==> src/rtl/mul_unit_scheduler_pkg.sv <==
// Shared types and helpers for the RV32M multiply scheduler: operation encoding,
// datapath width and the sign-handling rules for each multiply flavour.
package mul_unit_scheduler_pkg;

    localparam int XLEN = 32;

    typedef enum logic [1:0] {
        MUL    = 2'b00,
        MULH   = 2'b01,
        MULHSU = 2'b10,
        MULHU  = 2'b11
    } mul_op_e;

    // Operand A is signed for MULH and MULHSU, operand B only for MULH.
    function automatic logic a_is_signed(input mul_op_e op);
        return (op == MULH) || (op == MULHSU);
    endfunction

    function automatic logic b_is_signed(input mul_op_e op);
        return (op == MULH);
    endfunction

    function automatic logic [XLEN-1:0] twos_neg(input logic [XLEN-1:0] x);
        return ~x + 32'd1;
    endfunction

endpackage

==> src/rtl/mul_unit_scheduler_if.sv <==
// Request/result bundle between the two issue lanes, writeback and the multiply
// scheduler. The core side is the master; the scheduler is the slave.
interface mul_unit_scheduler_if
    import mul_unit_scheduler_pkg::*;
#(
    parameter int TAG_W = 5
);
    logic                flush;
    logic [1:0]          req_valid;
    logic [1:0]          req_ready;
    mul_op_e             req_op  [2];
    logic [XLEN-1:0]     req_rs1 [2];
    logic [XLEN-1:0]     req_rs2 [2];
    logic [TAG_W-1:0]    req_tag [2];
    logic                out_valid;
    logic                out_ready;
    logic                out_lane;
    logic [TAG_W-1:0]    out_tag;
    logic [XLEN-1:0]     out_data;

    modport master (
        output flush, req_valid, req_op, req_rs1, req_rs2, req_tag, out_ready,
        input  req_ready, out_valid, out_lane, out_tag, out_data
    );

    modport slave (
        input  flush, req_valid, req_op, req_rs1, req_rs2, req_tag, out_ready,
        output req_ready, out_valid, out_lane, out_tag, out_data
    );
endinterface

==> src/rtl/full_adder_64bit.sv <==
// 64-bit adder with optional inversion of B; with A=0, Invert_B=1, C_in=1 it
// produces the two's-complement negation of B.
module full_adder_64bit (
    input  logic [63:0] A,
    input  logic [63:0] B,
    input  logic        Invert_B,
    input  logic        C_in,
    output logic [63:0] Sum
);
    logic [63:0] b_eff;

    assign b_eff = Invert_B ? ~B : B;
    assign Sum   = A + b_eff + {{63{1'b0}}, C_in};
endmodule

==> src/rtl/multiplier_32X32.sv <==
// Unsigned 32x32 -> 64 array multiplier shared by both issue lanes.
module multiplier_32X32 (
    input  logic [31:0] a,
    input  logic [31:0] b,
    output logic [63:0] p
);
    assign p = {32'd0, a} * {32'd0, b};
endmodule

==> src/rtl/rr_arbiter_2.sv <==
// Two-way round-robin arbiter. The pointer names the lane favoured when both
// request and moves to the other lane only when a grant is actually taken.
module rr_arbiter_2 (
    input  logic       clk,
    input  logic       rst,
    input  logic [1:0] req,
    input  logic       advance,
    output logic [1:0] grant
);
    logic ptr_reg;

    assign grant[0] = req[0] & (!req[1] | !ptr_reg);
    assign grant[1] = req[1] & (!req[0] |  ptr_reg);

    // Favour the lane that was not just served.
    always_ff @(posedge clk or posedge rst) begin
        if (rst) begin
            ptr_reg <= 1'b0;
        end else if (advance) begin
            ptr_reg <= grant[0];
        end
    end
endmodule

==> src/rtl/mul_unit_scheduler.sv <==
// Shares one unsigned multiplier between two issue lanes: S1 captures operand
// magnitudes and result sign, S2 multiplies, re-signs and selects the result half.
module mul_unit_scheduler
    import mul_unit_scheduler_pkg::*;
#(
    parameter int TAG_W = 5
) (
    input  logic                 clk,
    input  logic                 rst,
    mul_unit_scheduler_if.slave  bus
);
    logic [1:0]       grant;
    logic             s1_valid_reg;
    logic             s2_valid_reg;
    logic             s2_adv;
    logic             s1_adv;
    logic             accept;
    logic             sel;

    mul_op_e          sel_op;
    logic [XLEN-1:0]  sel_a;
    logic [XLEN-1:0]  sel_b;
    logic             sel_a_neg;
    logic             sel_b_neg;
    logic [XLEN-1:0]  s1_a_next;
    logic [XLEN-1:0]  s1_b_next;

    logic [XLEN-1:0]  s1_a_reg;
    logic [XLEN-1:0]  s1_b_reg;
    logic             s1_neg_reg;
    mul_op_e          s1_op_reg;
    logic [TAG_W-1:0] s1_tag_reg;
    logic             s1_lane_reg;

    logic [63:0]      prod;
    logic [63:0]      prod_neg;
    logic [63:0]      prod_signed;
    logic [XLEN-1:0]  out_data_next;

    logic [XLEN-1:0]  out_data_reg;
    logic [TAG_W-1:0] out_tag_reg;
    logic             out_lane_reg;

    assign s2_adv = !s2_valid_reg || bus.out_ready;
    assign s1_adv = !s1_valid_reg || s2_adv;

    rr_arbiter_2 u_arb (
        .clk     (clk),
        .rst     (rst),
        .req     (bus.req_valid),
        .advance (accept),
        .grant   (grant)
    );

    // Nothing is accepted while in reset or in a flush cycle.
    generate
        for (genvar gi = 0; gi < 2; gi++) begin : g_ready
            assign bus.req_ready[gi] = grant[gi] & s1_adv & !bus.flush & !rst;
        end
    endgenerate

    assign accept = |bus.req_ready;
    assign sel    = grant[1];

    assign sel_op    = bus.req_op[sel];
    assign sel_a     = bus.req_rs1[sel];
    assign sel_b     = bus.req_rs2[sel];
    assign sel_a_neg = a_is_signed(sel_op) & sel_a[XLEN-1];
    assign sel_b_neg = b_is_signed(sel_op) & sel_b[XLEN-1];

    // 0x80000000 negates to itself, which is the correct unsigned magnitude.
    assign s1_a_next = sel_a_neg ? twos_neg(sel_a) : sel_a;
    assign s1_b_next = sel_b_neg ? twos_neg(sel_b) : sel_b;

    multiplier_32X32 u_mul (
        .a (s1_a_reg),
        .b (s1_b_reg),
        .p (prod)
    );

    full_adder_64bit u_neg (
        .A        (64'd0),
        .B        (prod),
        .Invert_B (1'b1),
        .C_in     (1'b1),
        .Sum      (prod_neg)
    );

    assign prod_signed   = s1_neg_reg ? prod_neg : prod;
    assign out_data_next = (s1_op_reg == MUL) ? prod_signed[XLEN-1:0] : prod_signed[63:XLEN];

    always_ff @(posedge clk or posedge rst) begin
        if (rst) begin
            s1_valid_reg <= 1'b0;
            s2_valid_reg <= 1'b0;
            s1_a_reg     <= '0;
            s1_b_reg     <= '0;
            s1_neg_reg   <= 1'b0;
            s1_op_reg    <= MUL;
            s1_tag_reg   <= '0;
            s1_lane_reg  <= 1'b0;
            out_data_reg <= '0;
            out_tag_reg  <= '0;
            out_lane_reg <= 1'b0;
        end else if (bus.flush) begin
            // Flush wins over out_ready: a result taken this cycle is dropped.
            s1_valid_reg <= 1'b0;
            s2_valid_reg <= 1'b0;
        end else begin
            if (s2_adv) begin
                s2_valid_reg <= s1_valid_reg;
                if (s1_valid_reg) begin
                    out_data_reg <= out_data_next;
                    out_tag_reg  <= s1_tag_reg;
                    out_lane_reg <= s1_lane_reg;
                end
            end
            if (s1_adv) begin
                s1_valid_reg <= accept;
                if (accept) begin
                    s1_a_reg    <= s1_a_next;
                    s1_b_reg    <= s1_b_next;
                    s1_neg_reg  <= sel_a_neg ^ sel_b_neg;
                    s1_op_reg   <= sel_op;
                    s1_tag_reg  <= bus.req_tag[sel];
                    s1_lane_reg <= sel;
                end
            end
        end
    end

    assign bus.out_valid = s2_valid_reg;
    assign bus.out_data  = out_data_reg;
    assign bus.out_tag   = out_tag_reg;
    assign bus.out_lane  = out_lane_reg;

endmodule

==> src/flat_wrapper.sv <==
// flat-port wrapper written by rule: the top's interface ports become plain ports
module mul_unit_scheduler_flat import mul_unit_scheduler_pkg::*;
#(
    parameter int TAG_W = 5
)
  (clk, rst, bus_flush, bus_req_valid, bus_req_op, bus_req_rs1, bus_req_rs2, bus_req_tag, bus_out_ready, bus_req_ready, bus_out_valid, bus_out_lane, bus_out_tag, bus_out_data);
  mul_unit_scheduler_if #(.TAG_W(TAG_W)) bus_i ();
  input  logic clk;
  input  logic rst;
  input wire logic [$bits(bus_i.flush)-1:0] bus_flush;
  input wire logic [$bits(bus_i.req_valid)-1:0] bus_req_valid;
  input wire logic [$bits(bus_i.req_op)-1:0] bus_req_op;
  input wire logic [$bits(bus_i.req_rs1)-1:0] bus_req_rs1;
  input wire logic [$bits(bus_i.req_rs2)-1:0] bus_req_rs2;
  input wire logic [$bits(bus_i.req_tag)-1:0] bus_req_tag;
  input wire logic [$bits(bus_i.out_ready)-1:0] bus_out_ready;
  output wire logic [$bits(bus_i.req_ready)-1:0] bus_req_ready;
  output wire logic [$bits(bus_i.out_valid)-1:0] bus_out_valid;
  output wire logic [$bits(bus_i.out_lane)-1:0] bus_out_lane;
  output wire logic [$bits(bus_i.out_tag)-1:0] bus_out_tag;
  output wire logic [$bits(bus_i.out_data)-1:0] bus_out_data;
  assign bus_i.flush = bus_flush;
  assign bus_i.req_valid = bus_req_valid;
  assign bus_i.req_op = {>>{bus_req_op}};
  assign bus_i.req_rs1 = {>>{bus_req_rs1}};
  assign bus_i.req_rs2 = {>>{bus_req_rs2}};
  assign bus_i.req_tag = {>>{bus_req_tag}};
  assign bus_i.out_ready = bus_out_ready;
  assign bus_req_ready = bus_i.req_ready;
  assign bus_out_valid = bus_i.out_valid;
  assign bus_out_lane = bus_i.out_lane;
  assign bus_out_tag = bus_i.out_tag;
  assign bus_out_data = bus_i.out_data;
  mul_unit_scheduler #(.TAG_W(TAG_W)) u_core (.clk(clk), .rst(rst), .bus(bus_i));
endmodule
==> config.mk <==
export PLATFORM = ihp-sg13g2
export DESIGN_NAME = mul_unit_scheduler_flat
export DESIGN_NICKNAME = d
export VERILOG_FILES = /design/src/rtl/mul_unit_scheduler_pkg.sv /design/src/rtl/mul_unit_scheduler_if.sv /design/src/rtl/full_adder_64bit.sv /design/src/rtl/multiplier_32X32.sv /design/src/rtl/rr_arbiter_2.sv /design/src/rtl/mul_unit_scheduler.sv /design/src/flat_wrapper.sv
export SDC_FILE = /design/constraint.sdc
export NUM_CORES = 2
export LEC_CHECK = 0
export BUFFER_PORTS_ARGS = -buffer_cell sg13g2_buf_2
export CAP_MARGIN = 25
export CORE_MARGIN = 22
export CORE_UTILIZATION = 45
export CTS_CLUSTER_SIZE = 5
export DETAILED_ROUTE_END_ITERATION = 8
export HOLD_SLACK_MARGIN = 0.06
export PLACE_DENSITY_LB_ADDON = 0.2
export SYNTH_ARGS = -nofsm -noshare
export SYNTH_HDL_FRONTEND = slang
export SYNTH_HIERARCHICAL = 1
export SYNTH_SLANG_ARGS = --single-unit
==> constraint.sdc <==
create_clock -name clk -period 7.6 [get_ports clk]
set_input_delay 0.76 -clock clk [delete_from_list [all_inputs] [get_ports clk]]
set_output_delay 0.76 -clock clk [all_outputs]
set_load 0.02 [all_outputs]
### Word level (Yosys, flattened, before mapping)

Cells that the tools add are included.

| storage, ports and cells | value |
|---|---|
| bits in registers | 114 |
| latch bits | 0 |
| input port bits | 148 |
| memory bits (writable) | 0 |
| logic and storage cells | 73 |
| output and inout port bits | 41 |
| ROM bits | 0 |
| memories kept | 0 |

| operators by class | value |
|---|---|
| equality and inequality tests | 2 |
| $lt $le $gt $ge | 1 |
| shift operators | 0 |
| muxes and demuxes | 20 |
| $add $sub $neg | 3 |
| reductions and logical operators | 16 |
| multipliers | 1 |
| divide/modulo/power cells | 0 |
| bitwise logic cells | 18 |

Operator list:

| kind | count |
|---|---|
| 2-to-1 mux 32 bit | 9 |
| adder 32 x 1 -> 32 bit, second input constant | 2 |
| adder 64 x 1 -> 64 bit, second input constant | 1 |
| multiplier 32 x 32 -> 64 bit | 1 |
| 2-to-1 mux 64 bit | 1 |
| inverter 32 bit | 2 |
| inverter 64 bit | 1 |
| 2-to-1 mux 5 bit | 3 |
| bitwise AND 1 bit | 10 |
| zero test 1 bit | 7 |
| 2-to-1 mux 2 bit | 3 |
| AND reduction 3 bit | 2 |
| 2-to-1 mux 1 bit | 4 |
| nonzero test 2 bit | 2 |
| logical OR 1 bit | 3 |
| == test 2 x 1 -> 1 bit, second input constant | 1 |
| == test 2 bit, second input constant | 1 |
| greater-or-equal comparator 2 bit, second input constant | 1 |
| zero test 2 bit | 1 |
| inverter 1 -> 2 bit | 1 |
| bitwise OR 1 bit | 2 |
| OR reduction 2 bit | 1 |
| inverter 1 bit | 1 |
| XOR 1 bit | 1 |

### Logic depth before layout (Yosys ltp)

| depth | value |
|---|---|
| word-level depth | 11 |
| mapped depth | 61 |
| mapped depth without buffers | 43 |

### By module

Netlist, hierarchy kept.

Modules (own cells, without submodules):

| module | instances | area each (um^2) | cells each |
|---|---|---|---|
| multiplier_32X32 | 1 | 87458.2 | 8234 |
| full_adder_64bit | 1 | 14624.0 | 1470 |
| mul_unit_scheduler | 1 | 14353.1 | 844 |
| rr_arbiter_2 | 1 | 116.1 | 9 |

### Worst setup path after synthesis

No wires, ideal clock.

| timing path | value |
|---|---|
| path type | reg-to-reg |
| start point | register u_core.s1_a_reg[5] |
| end point | register u_core.out_data_reg[29], in the netlist u_core/bus.out_data[29] |
| data arrival time | 5926 ps |
| data required time | 7478 ps |
| setup time | 122 ps |
| buffers on the path | 14 |
| setup slack | 1552 ps |
| cell stages (with the launch flop) | 55 |
| cell sequence | dfrbpq_1 -> buf_8 -> buf_8 -> buf_8 -> nand2_1 -> and2_1 -> o21ai_1 -> xor2_1 -> mux2_1 -> a221oi_1 -> buf_1 -> xor2_1 -> xor2_1 -> xnor2_1 -> xnor2_1 -> xnor2_1 -> a221oi_1 -> buf_1 -> [... 19 more ...] -> nand2_1 -> a22oi_1 -> xnor2_1 -> buf_1 -> xor2_1 -> buf_1 -> a21oi_1 -> nand3_1 -> a21oi_1 -> o21ai_1 -> a22oi_1 -> o21ai_1 -> buf_2 -> o21ai_1 -> a221oi_1 -> xnor2_1 -> mux4_1 -> mux2_1 |

| on the way | value |
|---|---|
| word-level cells in the longest chain between the ends | 5 |

RTL lines:

| element | line | source |
|---|---|---|
| start: declaration | mul_unit_scheduler.sv:28 | `logic [XLEN-1:0] s1_a_reg;` |
| start signal: assignment | mul_unit_scheduler.sv:121 | `s1_a_reg <= s1_a_next;` |
| multiplier 32 x 32 -> 64 bit | multiplier_32X32.sv:7 | `assign p = {32'd0, a} * {32'd0, b};` |
| via u_core.prod[50] | mul_unit_scheduler.sv:35 | `logic [63:0] prod;` |
| inverter 64 bit | full_adder_64bit.sv:12 | `assign b_eff = Invert_B ? ~B : B;` |
| adder 64 x 1 -> 64 bit | full_adder_64bit.sv:13 | `assign Sum = A + b_eff + {{63{1'b0}}, C_in};` |
| via u_core.prod_neg[61] | mul_unit_scheduler.sv:36 | `logic [63:0] prod_neg;` |
| 2-to-1 mux 64 bit | mul_unit_scheduler.sv:89 | `assign prod_signed = s1_neg_reg ? prod_neg : prod;` |
| 2-to-1 mux 32 bit | mul_unit_scheduler.sv:90 | `assign out_data_next = (s1_op_reg == MUL) ? prod_signed[XLEN-1:0] : prod_signed[63:XLEN];` |
| end signal: assignment | mul_unit_scheduler.sv:113 | `out_data_reg <= out_data_next;` |
| end: declaration | mul_unit_scheduler.sv:40 | `logic [XLEN-1:0] out_data_reg;` |

The timed path passes the listed nets, and every way through them passes these cells.
A chain may end at the register's enable or synchronous reset.

### Final worst setup path

| timing path | value |
|---|---|
| start point | register u_core.s1_a_reg[7] |
| end point | register u_core.out_data_reg[12], in the netlist u_core/bus.out_data[12] |

Same word-level chain as after synthesis.

==> summary.md <==
| Metric | Value |
|---|---|
| Vias per cell | 6.33 |
| H-tree levels | 5 |
| Max transition margin | 70.6% |
| Min-Delay Path Class | reg -> reg |
| CTS sink cnt | 114 |
| First-pass GRT wire length | 409 mm |
| Initial core utilization | 45.2% |
| Share of cells above drive strength 1 | 4.64% |
| Reg2reg end | u_core/bus.out_data[12]$_DFFE_PP0P_ |
| Hold WS | 0.283 ns |
| Final cell count without fillers | 10600 |
| Worst setup path end | u_core/bus.out_data[12]$_DFFE_PP0P_ |
| Slew Viols, Final | 0 |
| Worst EP arrival | 7.21 ns |
| CP required | 7.78 ns |
| Crit-path slowest cell | dfrbpq_1 |
| Final hold violations | 0 |
| Worst-path clk slew | 0.02 ns |
| Post-DP Area | 0.109 mm2 |
| Iter 0 DRT Violations | 3757 |
| Ranking of synthesized cells by area | xnor2_1 20%, nand2_1 11%, o21ai_1 7.9% |
| Synthesis Warnings | 7 |
| Seq/Total Area, Yosys | 4.79% |
| Via count | 67200 |
| Register area | 0.00559 mm2 |
| FF-to-FF path depth | 46 |
| Hold_buf cts | 0 |
| Failing checks | max-fanout violations |
| Root Driver | buf_16 |
| CTS tree | built |
| Critical Path Start | u_core/s1_a_reg[7]$_DFFE_PP0P_ |
| Synth area leader | xnor2_1 |
| Final worst-path cycle share | 92.4% |
| Die X-Extent | 553 um |
| Crit-path max cell delay | 0.26 ns |
| #FFs+latches synth | 114 |
| CP dominant cell by count | o21ai_1 |
| Setup CP Type | reg -> reg |
| Outcome | finished, violations left |
| Reg2reg start | u_core/s1_a_reg[7]$_DFFE_PP0P_ |
| Most frequent cells in the layout | 1705 x nand2_1, 1630 x xnor2_1, 1013 x o21ai_1 |
| DR pass1 iterations | 5 |
| R2R setup slack | 0.57 ns |
| Crit path time final | 7.03 ns |
| Number of antenna diodes | 0 |
| CP startpoint kind | register |
| Max Freq | 0.142 GHz |
| Worst-Skew Late Latency | 0.32 ns |
| Critical Path Fanout Max | 8 |
| Die area | 0.306 mm2 |
| Slew of the pin with the lowest slew margin | 0.738 ns |
| Cell area after layout | 0.114 mm2 |
| Nets@finish | 10700 |
| Total CTS buffers | 49 |
| Die height | 553 um |
| Crit end category | register |
| Clock buffer depth | 3 |
| Cell Rows | 134 |
| Fill cells | 16800 |
| Max-fanout violation count | 1 |
| Post-DR wirelength/cell | 25.4 um |
| Largest net degree at the start of global routing | 205 |
| Most common cell after layout, fill and taps aside | nand2_1 |
| DP HPWL | 230 mm |
| GRT Residual Overflow | 0 |
| Syn Area/Cell | 11.0 um2 |
| Synth Flop Type | dfrbpq_1 |
| Area of the multi-input gates | 0.0945 mm2 |
| Final setup violation count | 0 |
| Vias in the first global route | 62900 |
| Placer Congestion | 0.547 |
| Core area | 0.258 mm2 |
| Tap cells | 0 |
| Synthesized instance count | 10600 |
| Routed Antenna Nets | 0 |
| Synth-to-layout area growth | -2.59% |
| Gr usage total | 10.9% |
| Share of the synthesized area in the top cell type | 20.3% |
| IO Count | 189 |
| I/O Buffers | 188 |
| Total Wirelength | 269 mm |
| Initial antenna violation count | 0 |
| Drt drc | 0 |
| Post-placement cell count | 10400 |
| Max-Cap Viols | 0 |
| Synth Cell Area | 0.117 mm2 |
| Distinct cells, synth | 46 |
| Clock Skew | 0.0261 ns |
-- cell usage after synthesis (63+ instances only) --
master	n
a21oi_1	652
nand2b_1	224
nand3_1	253
mux2_1	131
buf_8	213
nand2_1	1706
xor2_1	491
or3_1	73
a22oi_1	293
a21o_1	232
buf_2	233
nor2_1	653
buf_4	151
nor2b_1	224
xnor2_1	1630
o21ai_1	1013
dfrbpq_1	114
and2_1	296
inv_1	258
a221oi_1	95
nand4_1	246
buf_1	604
and3_1	63
or2_1	258
nor3_1	162
-- layout make-up --
cell class | instances | area share, %
Clock buffer | 49 | 1.96
Clock inverter | 14 | 0.0671
Inverter | 259 | 1.25
Multi-Input combinational cell | 8948 | 83.2
Sequential cell | 114 | 4.93
Tie cell | 72 | 0.460
Timing Repair Buffer | 1157 | 8.14
-- per-stage QoR --
step | setup WS (ns) | TNS (ns) | utilization [%]
6_report | 0.575 | 0 | 44.1
5_1_grt | -0.0606 | -0.287 | 44.1
4_1_cts | 0.0436 | 0 | 43.3
3_5_place_dp | 0.0713 | 0 | 42.4
3_3_place_gp | 0.178 | 0 | 42.4
2_1_floorplan | 1.55 | 0 | -
-- timing repair --
| item | 4_1_cts | 5_1_grt |
|---|---|---|
| gates cloned | 0 | 0 |
| endpoints found under the hold margin | 0 | 0 |
| pin swaps | 0 | 131 |
| endpoints found under the setup margin | 1 | 28 |
| setup buffers | 0 | 200 |
| gates resized for setup | 1 | 64 |
-- layer usage --
layer,vias to the layer above,GRT usage (%),routed length [um]
Metal5,-,0.0199,168
Metal4,13,0.0828,11600
Metal3,1922,19.3,129000
Metal2,30400,24.7,128000
Metal1,34900,-,-
-- worst min-delay path by stage --
stage / startpoint / slack, ns / to / cells after the start
after floorplan: u_core/s1_b_reg[0]$_DFFE_PP0P_ / 0.26 / u_core/s1_b_reg[0]$_DFFE_PP0P_ / 2
after global placement: u_core/s1_tag_reg[4]$_DFFE_PP0P_ / 0.27 / u_core/s1_tag_reg[4]$_DFFE_PP0P_ / 2
after detailed placement: u_core/s1_op_reg[1]$_DFFE_PP0P_ / 0.28 / u_core/s1_op_reg[1]$_DFFE_PP0P_ / 2
after CTS: u_core/s1_op_reg[1]$_DFFE_PP0P_ / 0.28 / u_core/s1_op_reg[1]$_DFFE_PP0P_ / 2
after global routing: u_core/s1_op_reg[0]$_DFFE_PP0P_ / 0.30 / u_core/s1_op_reg[0]$_DFFE_PP0P_ / 2
final: u_core/s1_op_reg[1]$_DFFE_PP0P_ / 0.28 / u_core/s1_op_reg[1]$_DFFE_PP0P_ / 2
-- cell families (layout without fill, tap and decap cells) --
kind of cell | after synthesis | count (layout) | share of synthesized area (%)
other | 2 | 72 | 0.0125
buffers and inverters | 1493 | 1479 | 14.3
flip-flops | 114 | 114 | 4.79
AND/OR/NAND/NOR | 4363 | 4363 | 31.8
AO/OA/AOI/OAI | 2300 | 2300 | 19.6
multiplexers | 164 | 164 | 3.10
XOR/XNOR | 2121 | 2121 | 26.4
-- critical path, delay by kind of cell, from the launching register on --
family	cells	cell delay, ns
flip-flops	1	0.26
buffers and inverters	7	1.07
AO/OA/AOI/OAI	18	2.46
AND/OR/NAND/NOR	11	1.41
multiplexers	2	0.34
XOR/XNOR	8	1.34
Power is not shown: default switching activity piles up to over one toggle a cycle in this logic, so the estimate is an artifact.
